## config.mk

```make
export PLATFORM = ihp-sg13g2
export DESIGN_NAME = sha256_add_sequencer_flat
export DESIGN_NICKNAME = d
export VERILOG_FILES = /design/src/rtl/sha256_add_sequencer_pkg.sv /design/src/rtl/sha256_add_sequencer_if.sv /design/src/rtl/sha256_add_sequencer_adder.sv /design/src/rtl/sha256_add_sequencer.sv /design/src/flat_wrapper.sv
export SDC_FILE = /design/constraint.sdc
export NUM_CORES = 1
export LEC_CHECK = 0
export ABC_CLOCK_PERIOD_IN_PS = 2400
export BUFFER_PORTS_ARGS = -buffer_cell sg13g2_buf_2
export CAP_MARGIN = 10
export CELL_PAD_IN_SITES_DETAIL_PLACEMENT = 2
export CELL_PAD_IN_SITES_GLOBAL_PLACEMENT = 2
export CORE_UTILIZATION = 34
export CTS_CLUSTER_DIAMETER = 40
export DETAILED_ROUTE_END_ITERATION = 6
export PLACE_DENSITY = 0.89
export SYNTH_ARGS = -nofsm -noshare
export SYNTH_HDL_FRONTEND = slang
export SYNTH_SLANG_ARGS = --single-unit
```

## constraint.sdc

```tcl
create_clock -name i_clk -period 2.4 [get_ports i_clk]
set_input_delay 0.48 -clock i_clk [delete_from_list [all_inputs] [get_ports i_clk]]
set_output_delay 0.48 -clock i_clk [all_outputs]
set_load 0.05 [all_outputs]
```

## src/rtl/sha256_add_sequencer_pkg.sv

```systemverilog
// Shared constants and types for the SHA-256 multi-operand add sequencer.
package sha256_pkg;

  localparam int WORD_W  = 32;
  localparam int MAX_OPS = 5;
  localparam int CNT_W   = 3;

  localparam logic [CNT_W-1:0] MAX_CNT = 3'd5;

  typedef enum logic [1:0] {
    IDLE  = 2'd0,
    ACCUM = 2'd1,
    DONE  = 2'd2
  } state_e;

  // Operand counts above MAX_OPS are treated as MAX_OPS.
  function automatic logic [CNT_W-1:0] clamp_nops(input logic [CNT_W-1:0] n);
    if (n > MAX_CNT) begin
      return MAX_CNT;
    end else begin
      return n;
    end
  endfunction

endpackage

```

## src/rtl/sha256_add_sequencer_if.sv

```systemverilog
// Job request / result handshake bundle between the round-control FSM
// (master) and the add sequencer (slave).
interface sha256_add_sequencer_if;
  import sha256_pkg::*;

  logic                       i_start;
  logic [CNT_W-1:0]           i_nops;
  logic [MAX_OPS*WORD_W-1:0]  i_ops;
  logic                       o_busy;
  logic                       o_valid;
  logic                       i_ready;
  logic [WORD_W-1:0]          o_sum;
  logic                       o_ovf;

  modport master (
    output i_start, i_nops, i_ops, i_ready,
    input  o_busy, o_valid, o_sum, o_ovf
  );

  modport slave (
    input  i_start, i_nops, i_ops, i_ready,
    output o_busy, o_valid, o_sum, o_ovf
  );

endinterface

```

## src/rtl/sha256_add_sequencer_adder.sv

```systemverilog
// Carry-select adder built from carry-lookahead blocks: each block computes
// its sum for both possible carry-ins and the incoming carry picks one.
module adder_csla_cla #(
  parameter int WIDTH = 32,
  parameter int BLK   = 4
) (
  input  logic [WIDTH-1:0] i_a,
  input  logic [WIDTH-1:0] i_b,
  input  logic             i_carry,
  output logic [WIDTH-1:0] o_sum,
  output logic             o_carry
);

  localparam int NBLK = WIDTH / BLK;

  // Generate/propagate lookahead for one block; returns {carry_out, sum}.
  function automatic logic [BLK:0] cla_blk(input logic [BLK-1:0] a,
                                           input logic [BLK-1:0] b,
                                           input logic           cin);
    logic [BLK-1:0] g;
    logic [BLK-1:0] p;
    logic [BLK:0]   c;
    g    = a & b;
    p    = a ^ b;
    c    = '0;
    c[0] = cin;
    for (int i = 0; i < BLK; i++) begin
      c[i+1] = g[i] | (p[i] & c[i]);
    end
    return {c[BLK], p ^ c[BLK-1:0]};
  endfunction

  logic [NBLK:0] w_c;

  assign w_c[0] = i_carry;

  for (genvar b = 0; b < NBLK; b++) begin : g_blk
    logic [BLK:0] w_r0;
    logic [BLK:0] w_r1;
    assign w_r0 = cla_blk(i_a[b*BLK +: BLK], i_b[b*BLK +: BLK], 1'b0);
    assign w_r1 = cla_blk(i_a[b*BLK +: BLK], i_b[b*BLK +: BLK], 1'b1);
    assign o_sum[b*BLK +: BLK] = w_c[b] ? w_r1[BLK-1:0] : w_r0[BLK-1:0];
    assign w_c[b+1]            = w_c[b] ? w_r1[BLK]     : w_r0[BLK];
  end

  assign o_carry = w_c[NBLK];

endmodule

```

## src/rtl/sha256_add_sequencer.sv

```systemverilog
// Folds up to MAX_OPS captured 32-bit operands through one shared adder,
// one addition per clock, and returns sum and any-carry over valid/ready.
module sha256_add_sequencer
  import sha256_pkg::*;
(
  input  logic                      i_clk,
  input  logic                      i_rst,
  sha256_add_sequencer_if.slave     bus
);

  state_e             r_state;
  logic [WORD_W-1:0]  r_ops [MAX_OPS];
  logic [CNT_W-1:0]   r_cnt;
  logic [CNT_W-1:0]   r_idx;
  logic [WORD_W-1:0]  r_acc;
  logic               r_ovf;
  logic               r_busy;
  logic               r_valid;

  state_e             w_state_nxt;
  logic [CNT_W-1:0]   w_cnt_nxt;
  logic [CNT_W-1:0]   w_idx_nxt;
  logic [WORD_W-1:0]  w_acc_nxt;
  logic               w_ovf_nxt;
  logic               w_cap;
  logic [CNT_W-1:0]   w_nops_c;
  logic [WORD_W-1:0]  w_op_sel;
  logic [WORD_W-1:0]  w_add_sum;
  logic               w_add_carry;

  assign w_nops_c = clamp_nops(bus.i_nops);

  // Select the operand addressed by the index counter.
  always_comb begin
    w_op_sel = '0;
    for (int n = 0; n < MAX_OPS; n++) begin
      if (r_idx == CNT_W'(n)) begin
        w_op_sel = r_ops[n];
      end else begin
        w_op_sel = w_op_sel;
      end
    end
  end

  adder_csla_cla #(.WIDTH(WORD_W)) u_adder (
    .i_a     (r_acc),
    .i_b     (w_op_sel),
    .i_carry (1'b0),
    .o_sum   (w_add_sum),
    .o_carry (w_add_carry)
  );

  // Next-state and datapath update for the IDLE/ACCUM/DONE sequence.
  always_comb begin
    w_state_nxt = r_state;
    w_cnt_nxt   = r_cnt;
    w_idx_nxt   = r_idx;
    w_acc_nxt   = r_acc;
    w_ovf_nxt   = r_ovf;
    w_cap       = 1'b0;
    case (r_state)
      IDLE: begin
        if (bus.i_start) begin
          w_cap     = 1'b1;
          w_cnt_nxt = w_nops_c;
          w_ovf_nxt = 1'b0;
          if (w_nops_c == 3'd0) begin
            w_acc_nxt   = '0;
            w_state_nxt = DONE;
          end else if (w_nops_c == 3'd1) begin
            w_acc_nxt   = bus.i_ops[WORD_W-1:0];
            w_state_nxt = DONE;
          end else begin
            w_acc_nxt   = bus.i_ops[WORD_W-1:0];
            w_idx_nxt   = 3'd1;
            w_state_nxt = ACCUM;
          end
        end else begin
          w_state_nxt = IDLE;
        end
      end
      ACCUM: begin
        w_acc_nxt = w_add_sum;
        w_ovf_nxt = r_ovf | w_add_carry;
        w_idx_nxt = r_idx + 3'd1;
        if (r_idx == (r_cnt - 3'd1)) begin
          w_state_nxt = DONE;
        end else begin
          w_state_nxt = ACCUM;
        end
      end
      DONE: begin
        if (r_valid && bus.i_ready) begin
          w_state_nxt = IDLE;
        end else begin
          w_state_nxt = DONE;
        end
      end
      default: begin
        w_state_nxt = IDLE;
      end
    endcase
  end

  // State, datapath and registered handshake outputs.
  always_ff @(posedge i_clk) begin
    if (i_rst) begin
      r_state <= IDLE;
      r_cnt   <= '0;
      r_idx   <= '0;
      r_acc   <= '0;
      r_ovf   <= 1'b0;
      r_busy  <= 1'b0;
      r_valid <= 1'b0;
      for (int n = 0; n < MAX_OPS; n++) begin
        r_ops[n] <= '0;
      end
    end else begin
      r_state <= w_state_nxt;
      r_cnt   <= w_cnt_nxt;
      r_idx   <= w_idx_nxt;
      r_acc   <= w_acc_nxt;
      r_ovf   <= w_ovf_nxt;
      r_busy  <= (w_state_nxt != IDLE);
      r_valid <= (w_state_nxt == DONE);
      if (w_cap) begin
        for (int n = 0; n < MAX_OPS; n++) begin
          r_ops[n] <= bus.i_ops[n*WORD_W +: WORD_W];
        end
      end else begin
        r_ops <= r_ops;
      end
    end
  end

  assign bus.o_busy  = r_busy;
  assign bus.o_valid = r_valid;
  assign bus.o_sum   = r_acc;
  assign bus.o_ovf   = r_ovf;

endmodule

```

## src/flat_wrapper.sv

```systemverilog
// flat-port wrapper written by rule: the top's interface ports become plain ports
module sha256_add_sequencer_flat import sha256_pkg::*;
  (i_clk, i_rst, bus_i_start, bus_i_nops, bus_i_ops, bus_i_ready, bus_o_busy, bus_o_valid, bus_o_sum, bus_o_ovf);
  sha256_add_sequencer_if bus_i ();
  input  logic i_clk;
  input  logic i_rst;
  input wire logic [$bits(bus_i.i_start)-1:0] bus_i_start;
  input wire logic [$bits(bus_i.i_nops)-1:0] bus_i_nops;
  input wire logic [$bits(bus_i.i_ops)-1:0] bus_i_ops;
  input wire logic [$bits(bus_i.i_ready)-1:0] bus_i_ready;
  output wire logic [$bits(bus_i.o_busy)-1:0] bus_o_busy;
  output wire logic [$bits(bus_i.o_valid)-1:0] bus_o_valid;
  output wire logic [$bits(bus_i.o_sum)-1:0] bus_o_sum;
  output wire logic [$bits(bus_i.o_ovf)-1:0] bus_o_ovf;
  assign bus_i.i_start = bus_i_start;
  assign bus_i.i_nops = bus_i_nops;
  assign bus_i.i_ops = bus_i_ops;
  assign bus_i.i_ready = bus_i_ready;
  assign bus_o_busy = bus_i.o_busy;
  assign bus_o_valid = bus_i.o_valid;
  assign bus_o_sum = bus_i.o_sum;
  assign bus_o_ovf = bus_i.o_ovf;
  sha256_add_sequencer u_core (.i_clk(i_clk), .i_rst(i_rst), .bus(bus_i));
endmodule
```

==> reports/summary.txt, run 1 <==
Netlist cell types - 38
CTS buffer count - 51
Most frequent cell after synthesis - nand2_1
# nets final - 2,388
Post-DP HPWL - 56,700 um
Layout cell share with drive strength beyond 1 - 21.7%
Vias in the first global route - 15,500
# diodes - 0
YS warnings - 1
First-pass GRT wire length - 142,000 um
Sink Count - 202
H-tree depth - 3
Initial antenna violation count - 0
Wire per inst - 49.0 um
Yosys reg bits - 202
Slew Viols, Final - 0
Seq/Total Area, Yosys - 46.0%
Setup slack after layout - -0.970 ns
Arrival time at the worst endpoint - 3.56 ns
P&R area growth vs syn - 43.4%
Residual DRC - 0
Total grt overflow - 0
Die width - 287 um
Part of the power in registers - 40.6%
Endpoint class of the critical path - register
Synth cell count leaders - 398 x nand2_1, 225 x a21oi_1, 202 x dfrbpq_1, 95 x buf_1, 67 x a22oi_1
Failing checks - setup timing
WL Metal4 - 12,500 um
Starting DRT DRC Count - 1,725
Sw power - 3.13 mW
Clock power frac - 44.5%
Req. time, crit path - 2.59 ns
Vias per inst - 7.04
Net Sw Frac - 25.2%
Metal3 wire length - 44,000 um
CTS Hold Buffers Added - 0
Max-fanout violation count - 0
Largest net degree at the start of global routing - 9
Layout fillers - 4,048
Synth Area per Inst - 15.0 um2
Core Box Area - 62,600 um2
Synth top area cells - dfrbpq_1 46%, nand2_1 13%, a21oi_1 9.5%
Worst Max-Slew Pin Slew - 0.524 ns
Root buf cell - buf_8
CTS Buffer Depth - 3
Detailed Routing Iterations Pass 1 - 5
Top FF cell, synth - dfrbpq_1
Gpl congestion - 0.523
Gate count of the mapped netlist - 1,434
CP max FO - 6
Final core utilization - 49.3%
PD cells - 403 nW/um2
Metal2 wire length - 53,900 um
RSZ-0062 raised after global routing - true
Status - finished with violations
CP Class - reg2reg
CTS tree - built
Die H - 287 um
DRT Wirelength - 111,000 um
Startpoint Class - register
Yosys top cell by area - dfrbpq_1
Via count - 15,900
Die ar. - 82,200 um2
Initial Utilization - 34.4%
Clock-pin slew on the worst setup and hold paths - 0.03 ns
# Taps - 0
Total GRT Usage - 15.9%
# port buffers - 201
# IOs - 202
Hold Path Class - in2reg
Worst hold margin - 0.306 ns
Fin. Hold Viols - 0
Cell internal pwr - 9.29 mW
Fin crit share - 140%
Synthesized cell area - 21,500 um2
Clock Skew - 0.0189 ns
Final setup violation count - 28
Antenna Violating Nets Remaining - 0
Later-pin clock latency in the skew report - 0.35 ns
Share of the synthesized area in the top cell type - 46.0%
Rows - 66
Maximum vdd drop - 20.3 mV
Relative slew margins - 79.1%
Max_cap viols - 0
Leakage - 2160 nW
Crit path time final - 3.37 ns
Combinational Power Share - 14.9%
Fmax - 0.297 GHz
-- final timing paths --
check,from,end,slack (ns),depth (start not counted)
hold / removal,bus_i_ops[102],u_core.r_ops[38]$_SDFFE_PP0P_,0.31,3
setup / recovery,u_core.r_idx[2]$_SDFFE_PP0P_,u_core.bus.o_sum[19]$_SDFFE_PP0P_,-0.97,23
hold reg to reg,u_core.r_ops[33]$_SDFFE_PP0P_,u_core.r_ops[33]$_SDFFE_PP0P_,0.31,2
setup reg to reg,u_core.r_idx[2]$_SDFFE_PP0P_,u_core.bus.o_sum[19]$_SDFFE_PP0P_,-0.97,23
-- flip-flops by register name (all words and copies together) (netlist names) --
signal / flops
u_core.bus.o_ovf: 1
u_core.bus.o_busy: 1
u_core.r_idx: 3
u_core.r_cnt: 3
u_core.bus.o_sum: 32
u_core.r_state: 2
u_core.r_ops: 160
-- cell families (layout without fill, tap and decap cells) --
logic type | Yosys count | in the layout | synth area share [%]
XOR/XNOR | 46 | 46 | 3.10
AO/OA/AOI/OAI | 378 | 378 | 17.4
multiplexers | 59 | 59 | 4.97
flip-flops | 202 | 202 | 46.0
other | 1 | 202 | 0.0337
buffers and inverters | 145 | 768 | 6.22
AND/OR/NAND/NOR | 603 | 603 | 22.3
-- layout by cell type, fill, tap and decap left out, drive strengths merged, types with 21 or more instances in the layout --
cell,netlist,final
xnor2,40,40
buf,118,722
nor2b,35,35
nor2,56,56
a21o,21,21
inv,27,46
tiehi,1,202
nand2,399,399
o21ai,45,45
or2,21,21
a21oi,228,228
a22oi,67,67
dfrbpq,202,202
mux2,59,59
-- power by group through the flow --
stage | combinational (mW) | clock, mW | sequential (mW)
2_1_floorplan | 0.773 | 0 | 5.05
5_1_grt | 1.94 | 5.63 | 5.05
3_5_place_dp | 1.40 | 0 | 5.03
4_1_cts | 1.56 | 5.37 | 5.01
6_report | 1.85 | 5.53 | 5.04
3_3_place_gp | 1.32 | 0 | 5.02
-- layout make-up --
type | count | area (um2) | area share (%)
multi-input combinational | 1086 | 10700 | 34.5
tie | 202 | 1470 | 4.75
inverter | 27 | 154 | 0.500
clock inverter | 19 | 140 | 0.453
timing repair buffer | 651 | 5690 | 18.4
sequential | 202 | 9900 | 32.1
clock buffer | 71 | 2850 | 9.24
-- per-stage QoR --
| step | setup WS [ns] | std cells | power, mW | TNS, ns | cell area, um2 |
|---|---|---|---|---|---|
| 2_1_floorplan | -0.0590 | 1635 | 5.82 | -0.0590 | 23000 |
| 3_3_place_gp | -0.389 | 2045 | 6.34 | -3.92 | 26200 |
| 3_5_place_dp | -0.548 | 2045 | 6.43 | -8.07 | 26200 |
| 4_1_cts | -0.491 | 2213 | 11.9 | -7.77 | 30100 |
| 5_1_grt | -1.07 | 2258 | 12.6 | -19.82 | 30900 |
| 6_report | -0.970 | 2258 | 12.4 | -17.16 | 30900 |
-- worst max-delay path: stages, from the launching register on --
cell	delay (ns)
dfrbpq_2	0.25
buf_2	0.11
nor2b_2	0.12
buf_8	0.12
nand2_1	0.07
o21ai_1	0.07
buf_2	0.15
buf_1	0.10
a221oi_1	0.13
a221oi_1	0.25
buf_1	0.15
nor4_2	0.05
o21ai_1	0.10
buf_2	0.15
and3_1	0.13
buf_2	0.11
nand2_2	0.09
nand3_1	0.10
a21oi_2	0.11
o21ai_1	0.26
nand3_1	0.23
a21oi_2	0.12
xnor2_1	0.12
o21ai_1	0.12
-- what timing repair did --
action / in CTS / in global routing
setup buffers: 89 / 58
gates resized for setup: 73 / 82
pin swaps: 55 / 68
setup endpoints to repair: 25 / 29
-- metal layers --
layer | up-vias | global-route usage, % | share of wire, %
Metal5 | - | 0 | 0.11
Metal2 | 8151 | 40.7 | 49
Metal4 | 22 | 2.19 | 11
Metal3 | 1267 | 22.7 | 40
Metal1 | 6446 | - | -
(Power assumes the default switching activity.)
==> inputs of run 2 (changes only) <==
--- a/config.mk
+++ b/config.mk
@@ -8,9 +8,9 @@
 export ABC_CLOCK_PERIOD_IN_PS = 2400
 export BUFFER_PORTS_ARGS = -buffer_cell sg13g2_buf_2
 export CAP_MARGIN = 10
-export CELL_PAD_IN_SITES_DETAIL_PLACEMENT = 2
-export CELL_PAD_IN_SITES_GLOBAL_PLACEMENT = 2
-export CORE_UTILIZATION = 34
+export CELL_PAD_IN_SITES_DETAIL_PLACEMENT = 0
+export CELL_PAD_IN_SITES_GLOBAL_PLACEMENT = 1
+export CORE_UTILIZATION = 41
 export CTS_CLUSTER_DIAMETER = 40
 export DETAILED_ROUTE_END_ITERATION = 6
 export PLACE_DENSITY = 0.89
==> reports/summary.txt, run 2 (synthesis results as in run 1) <==
CTS Buffer Depth - 3
Antenna Violating Nets Remaining - 0
Worst Max-Slew Pin Slew - 0.458 ns
Layout fillers - 2,848
Initial antenna violation count - 0
Setup slack after layout - -0.556 ns
Worst r2r src - u_core.r_idx[2]$_SDFFE_PP0P_
Reg2reg end - u_core.bus.o_sum[29]$_SDFFE_PP0P_
Residual DRC - 0
Arrival time at the worst endpoint - 3.14 ns
Hold Path Class - reg2reg
Initial Utilization - 41.5%
Slew Viols, Final - 0
Largest net degree at the start of global routing - 9
Metal3 wire length - 27,900 um
# port buffers - 201
CTS buffer count - 46
Rows - 60
Die width - 264 um
DRT Wirelength - 59,000 um
Metal2 wire length - 28,200 um
Layout cell share with drive strength beyond 1 - 17.7%
Hold EP - u_core.r_ops[63]$_SDFFE_PP0P_
Vias per inst - 5.60
Final core utilization - 57.7%
CTS Hold Buffers Added - 0
WL Metal4 - 2880 um
Cell internal pwr - 8.44 mW
# IOs - 202
# nets final - 2,390
Clock-pin slew on the worst setup and hold paths - 0.02 ns
Fmax - 0.338 GHz
Max reg flops - 160
P&R area growth vs syn - 38.9%
# diodes - 0
Via count - 12,600
Top reg by flops - u_core.r_ops
Part of the power in registers - 46.7%
Combinational Power Share - 13.5%
Max-fanout violation count - 0
Commonest cells after routing, fill and taps aside - 393 x nand2_1, 384 x buf_1, 256 x buf_2
Final Cell Area - 29,900 um2
Req. time, crit path - 2.58 ns
CTS tree - built
Worst hold margin - 0.294 ns
H-tree depth - 3
CP Class - reg2reg
Fin crit share - 123%
Wire per inst - 26.2 um
Startpoint Class - register
Commonest non-fill, non-tap cell in the layout - nand2_1
PD cells - 358 nW/um2
Later-pin clock latency in the skew report - 0.31 ns
Sink Count - 202
DP Area - 26,100 um2
FF-to-FF setup slack - -0.56 ns
Hold Path Origin - u_core.r_ops[63]$_SDFFE_PP0P_
Core Box Area - 51,800 um2
RSZ-0062 raised after global routing - true
Vias in the first global route - 12,700
Total GRT Usage - 10.9%
Clock Skew - 0.0127 ns
Detailed Routing Iterations Pass 1 - 4
Final setup violation count - 25
Failing checks - setup timing
Fin. Hold Viols - 0
Root buf cell - buf_8
First-pass GRT wire length - 87,600 um
Net Sw Frac - 21.2%
Starting DRT DRC Count - 1,002
Total grt overflow - 0
Max_cap viols - 0
Leakage - 1550 nW
# Taps - 0
Crit path time final - 2.96 ns
Pwr Total - 10.7 mW
Die ar. - 69,800 um2
Reg2reg path depth - 24
Gpl congestion - 0.525
Status - finished with violations
Maximum vdd drop - 10.7 mV
Post-DP HPWL - 46,300 um
Die H - 264 um
Hold Crit Depth - 2
CP max FO - 6
Clock power frac - 39.8%
Relative slew margins - 81.7%
Sw power - 2.27 mW
Endpoint class of the critical path - register
==> run 2: cell types whose count changed in the layout (fill, tap and decap cells not counted), moves of 13 or more <==
cell	before	now
a21oi_1	193	212
buf_4	15	1
buf_16	56	43
nand2_1	380	393
buf_2	269	256
a21oi_2	35	16
buf_1	347	384
nand2_2	19	6
==> run 2: worst max-delay path by stage <==
stage                                            start                                end  cells past startpoint
after floorplan           u_core.r_idx[2]$_SDFFE_PP0P_  u_core.bus.o_sum[31]$_SDFFE_PP0P_                     18
after global placement    u_core.r_idx[1]$_SDFFE_PP0P_  u_core.bus.o_sum[30]$_SDFFE_PP0P_                     18
after detailed placement  u_core.r_idx[1]$_SDFFE_PP0P_  u_core.bus.o_sum[30]$_SDFFE_PP0P_                     18
after CTS                 u_core.r_idx[2]$_SDFFE_PP0P_  u_core.bus.o_sum[30]$_SDFFE_PP0P_                     18
after global routing      u_core.r_idx[2]$_SDFFE_PP0P_  u_core.bus.o_sum[29]$_SDFFE_PP0P_                     24
final                     u_core.r_idx[2]$_SDFFE_PP0P_  u_core.bus.o_sum[29]$_SDFFE_PP0P_                     24
==> run 2: layout make-up <==
type | count | area [um2] | area share [%]
inverters | 27 | 156 | 0.522
tie cells | 202 | 1470 | 4.90
repair buffers | 658 | 5550 | 18.5
clock inverters | 19 | 152 | 0.510
multi-input cells | 1086 | 10500 | 35.0
clock buffers | 55 | 2210 | 7.40
flip-flops and latches | 202 | 9900 | 33.1
==> run 2: routing by layer <==
| layer | GRT usage [%] | part of all wire (%) | vias to the layer above |
|---|---|---|---|
| Metal1 | - | - | 6434 |
| Metal2 | 25.0 | 48 | 5689 |
| Metal3 | 18.8 | 47 | 472 |
| Metal4 | 0.309 | 4.9 | 10 |
| Metal5 | 0 | 0.11 | - |
==> run 2: metrics by stage <==
stage | setup slack, ns | std cells | setup TNS (ns)
2_1_floorplan | -0.0590 | 1635 | -0.0590
3_3_place_gp | -0.363 | 2040 | -3.61
3_5_place_dp | -0.445 | 2040 | -5.04
4_1_cts | -0.319 | 2233 | -4.61
5_1_grt | -0.643 | 2249 | -12.31
6_report | -0.556 | 2249 | -9.10
==> run 2: worst max-delay path: stages (launching register included) <==
cell      delay (ns)
dfrbpq_2        0.22
buf_8           0.09
buf_8           0.07
mux2_1          0.16
a22oi_1         0.15
buf_2           0.13
buf_1           0.07
and3_1          0.12
or2_1           0.11
nand3_1         0.12
a22oi_1         0.19
buf_1           0.12
o21ai_1         0.06
buf_2           0.10
buf_1           0.08
and4_1          0.08
or4_2           0.26
a21o_1          0.12
nand3_1         0.07
buf_2           0.10
nand2b_2        0.09
o21ai_1         0.07
and3_1          0.10
o21ai_1         0.08
a21oi_1         0.07
==> run 2: power by group through the flow <==
| stage | Combinational [mW] | Sequential [mW] | Clock, mW |
|---|---|---|---|
| 2_1_floorplan | 0.773 | 5.05 | 0 |
| 3_3_place_gp | 1.29 | 5.02 | 0 |
| 3_5_place_dp | 1.32 | 5.03 | 0 |
| 4_1_cts | 1.39 | 5.00 | 4.26 |
| 5_1_grt | 1.58 | 5.02 | 4.40 |
| 6_report | 1.45 | 5.00 | 4.27 |
==> run 2: repair_timing <==
item | 4_1_cts | 5_1_grt
setup buffers | 127 | 58
endpoints found under the setup margin | 19 | 26
resized for setup | 46 | 42
cloned | 0 | 0
endpoints found under the hold margin | 0 | 0
pin swaps | 47 | 51
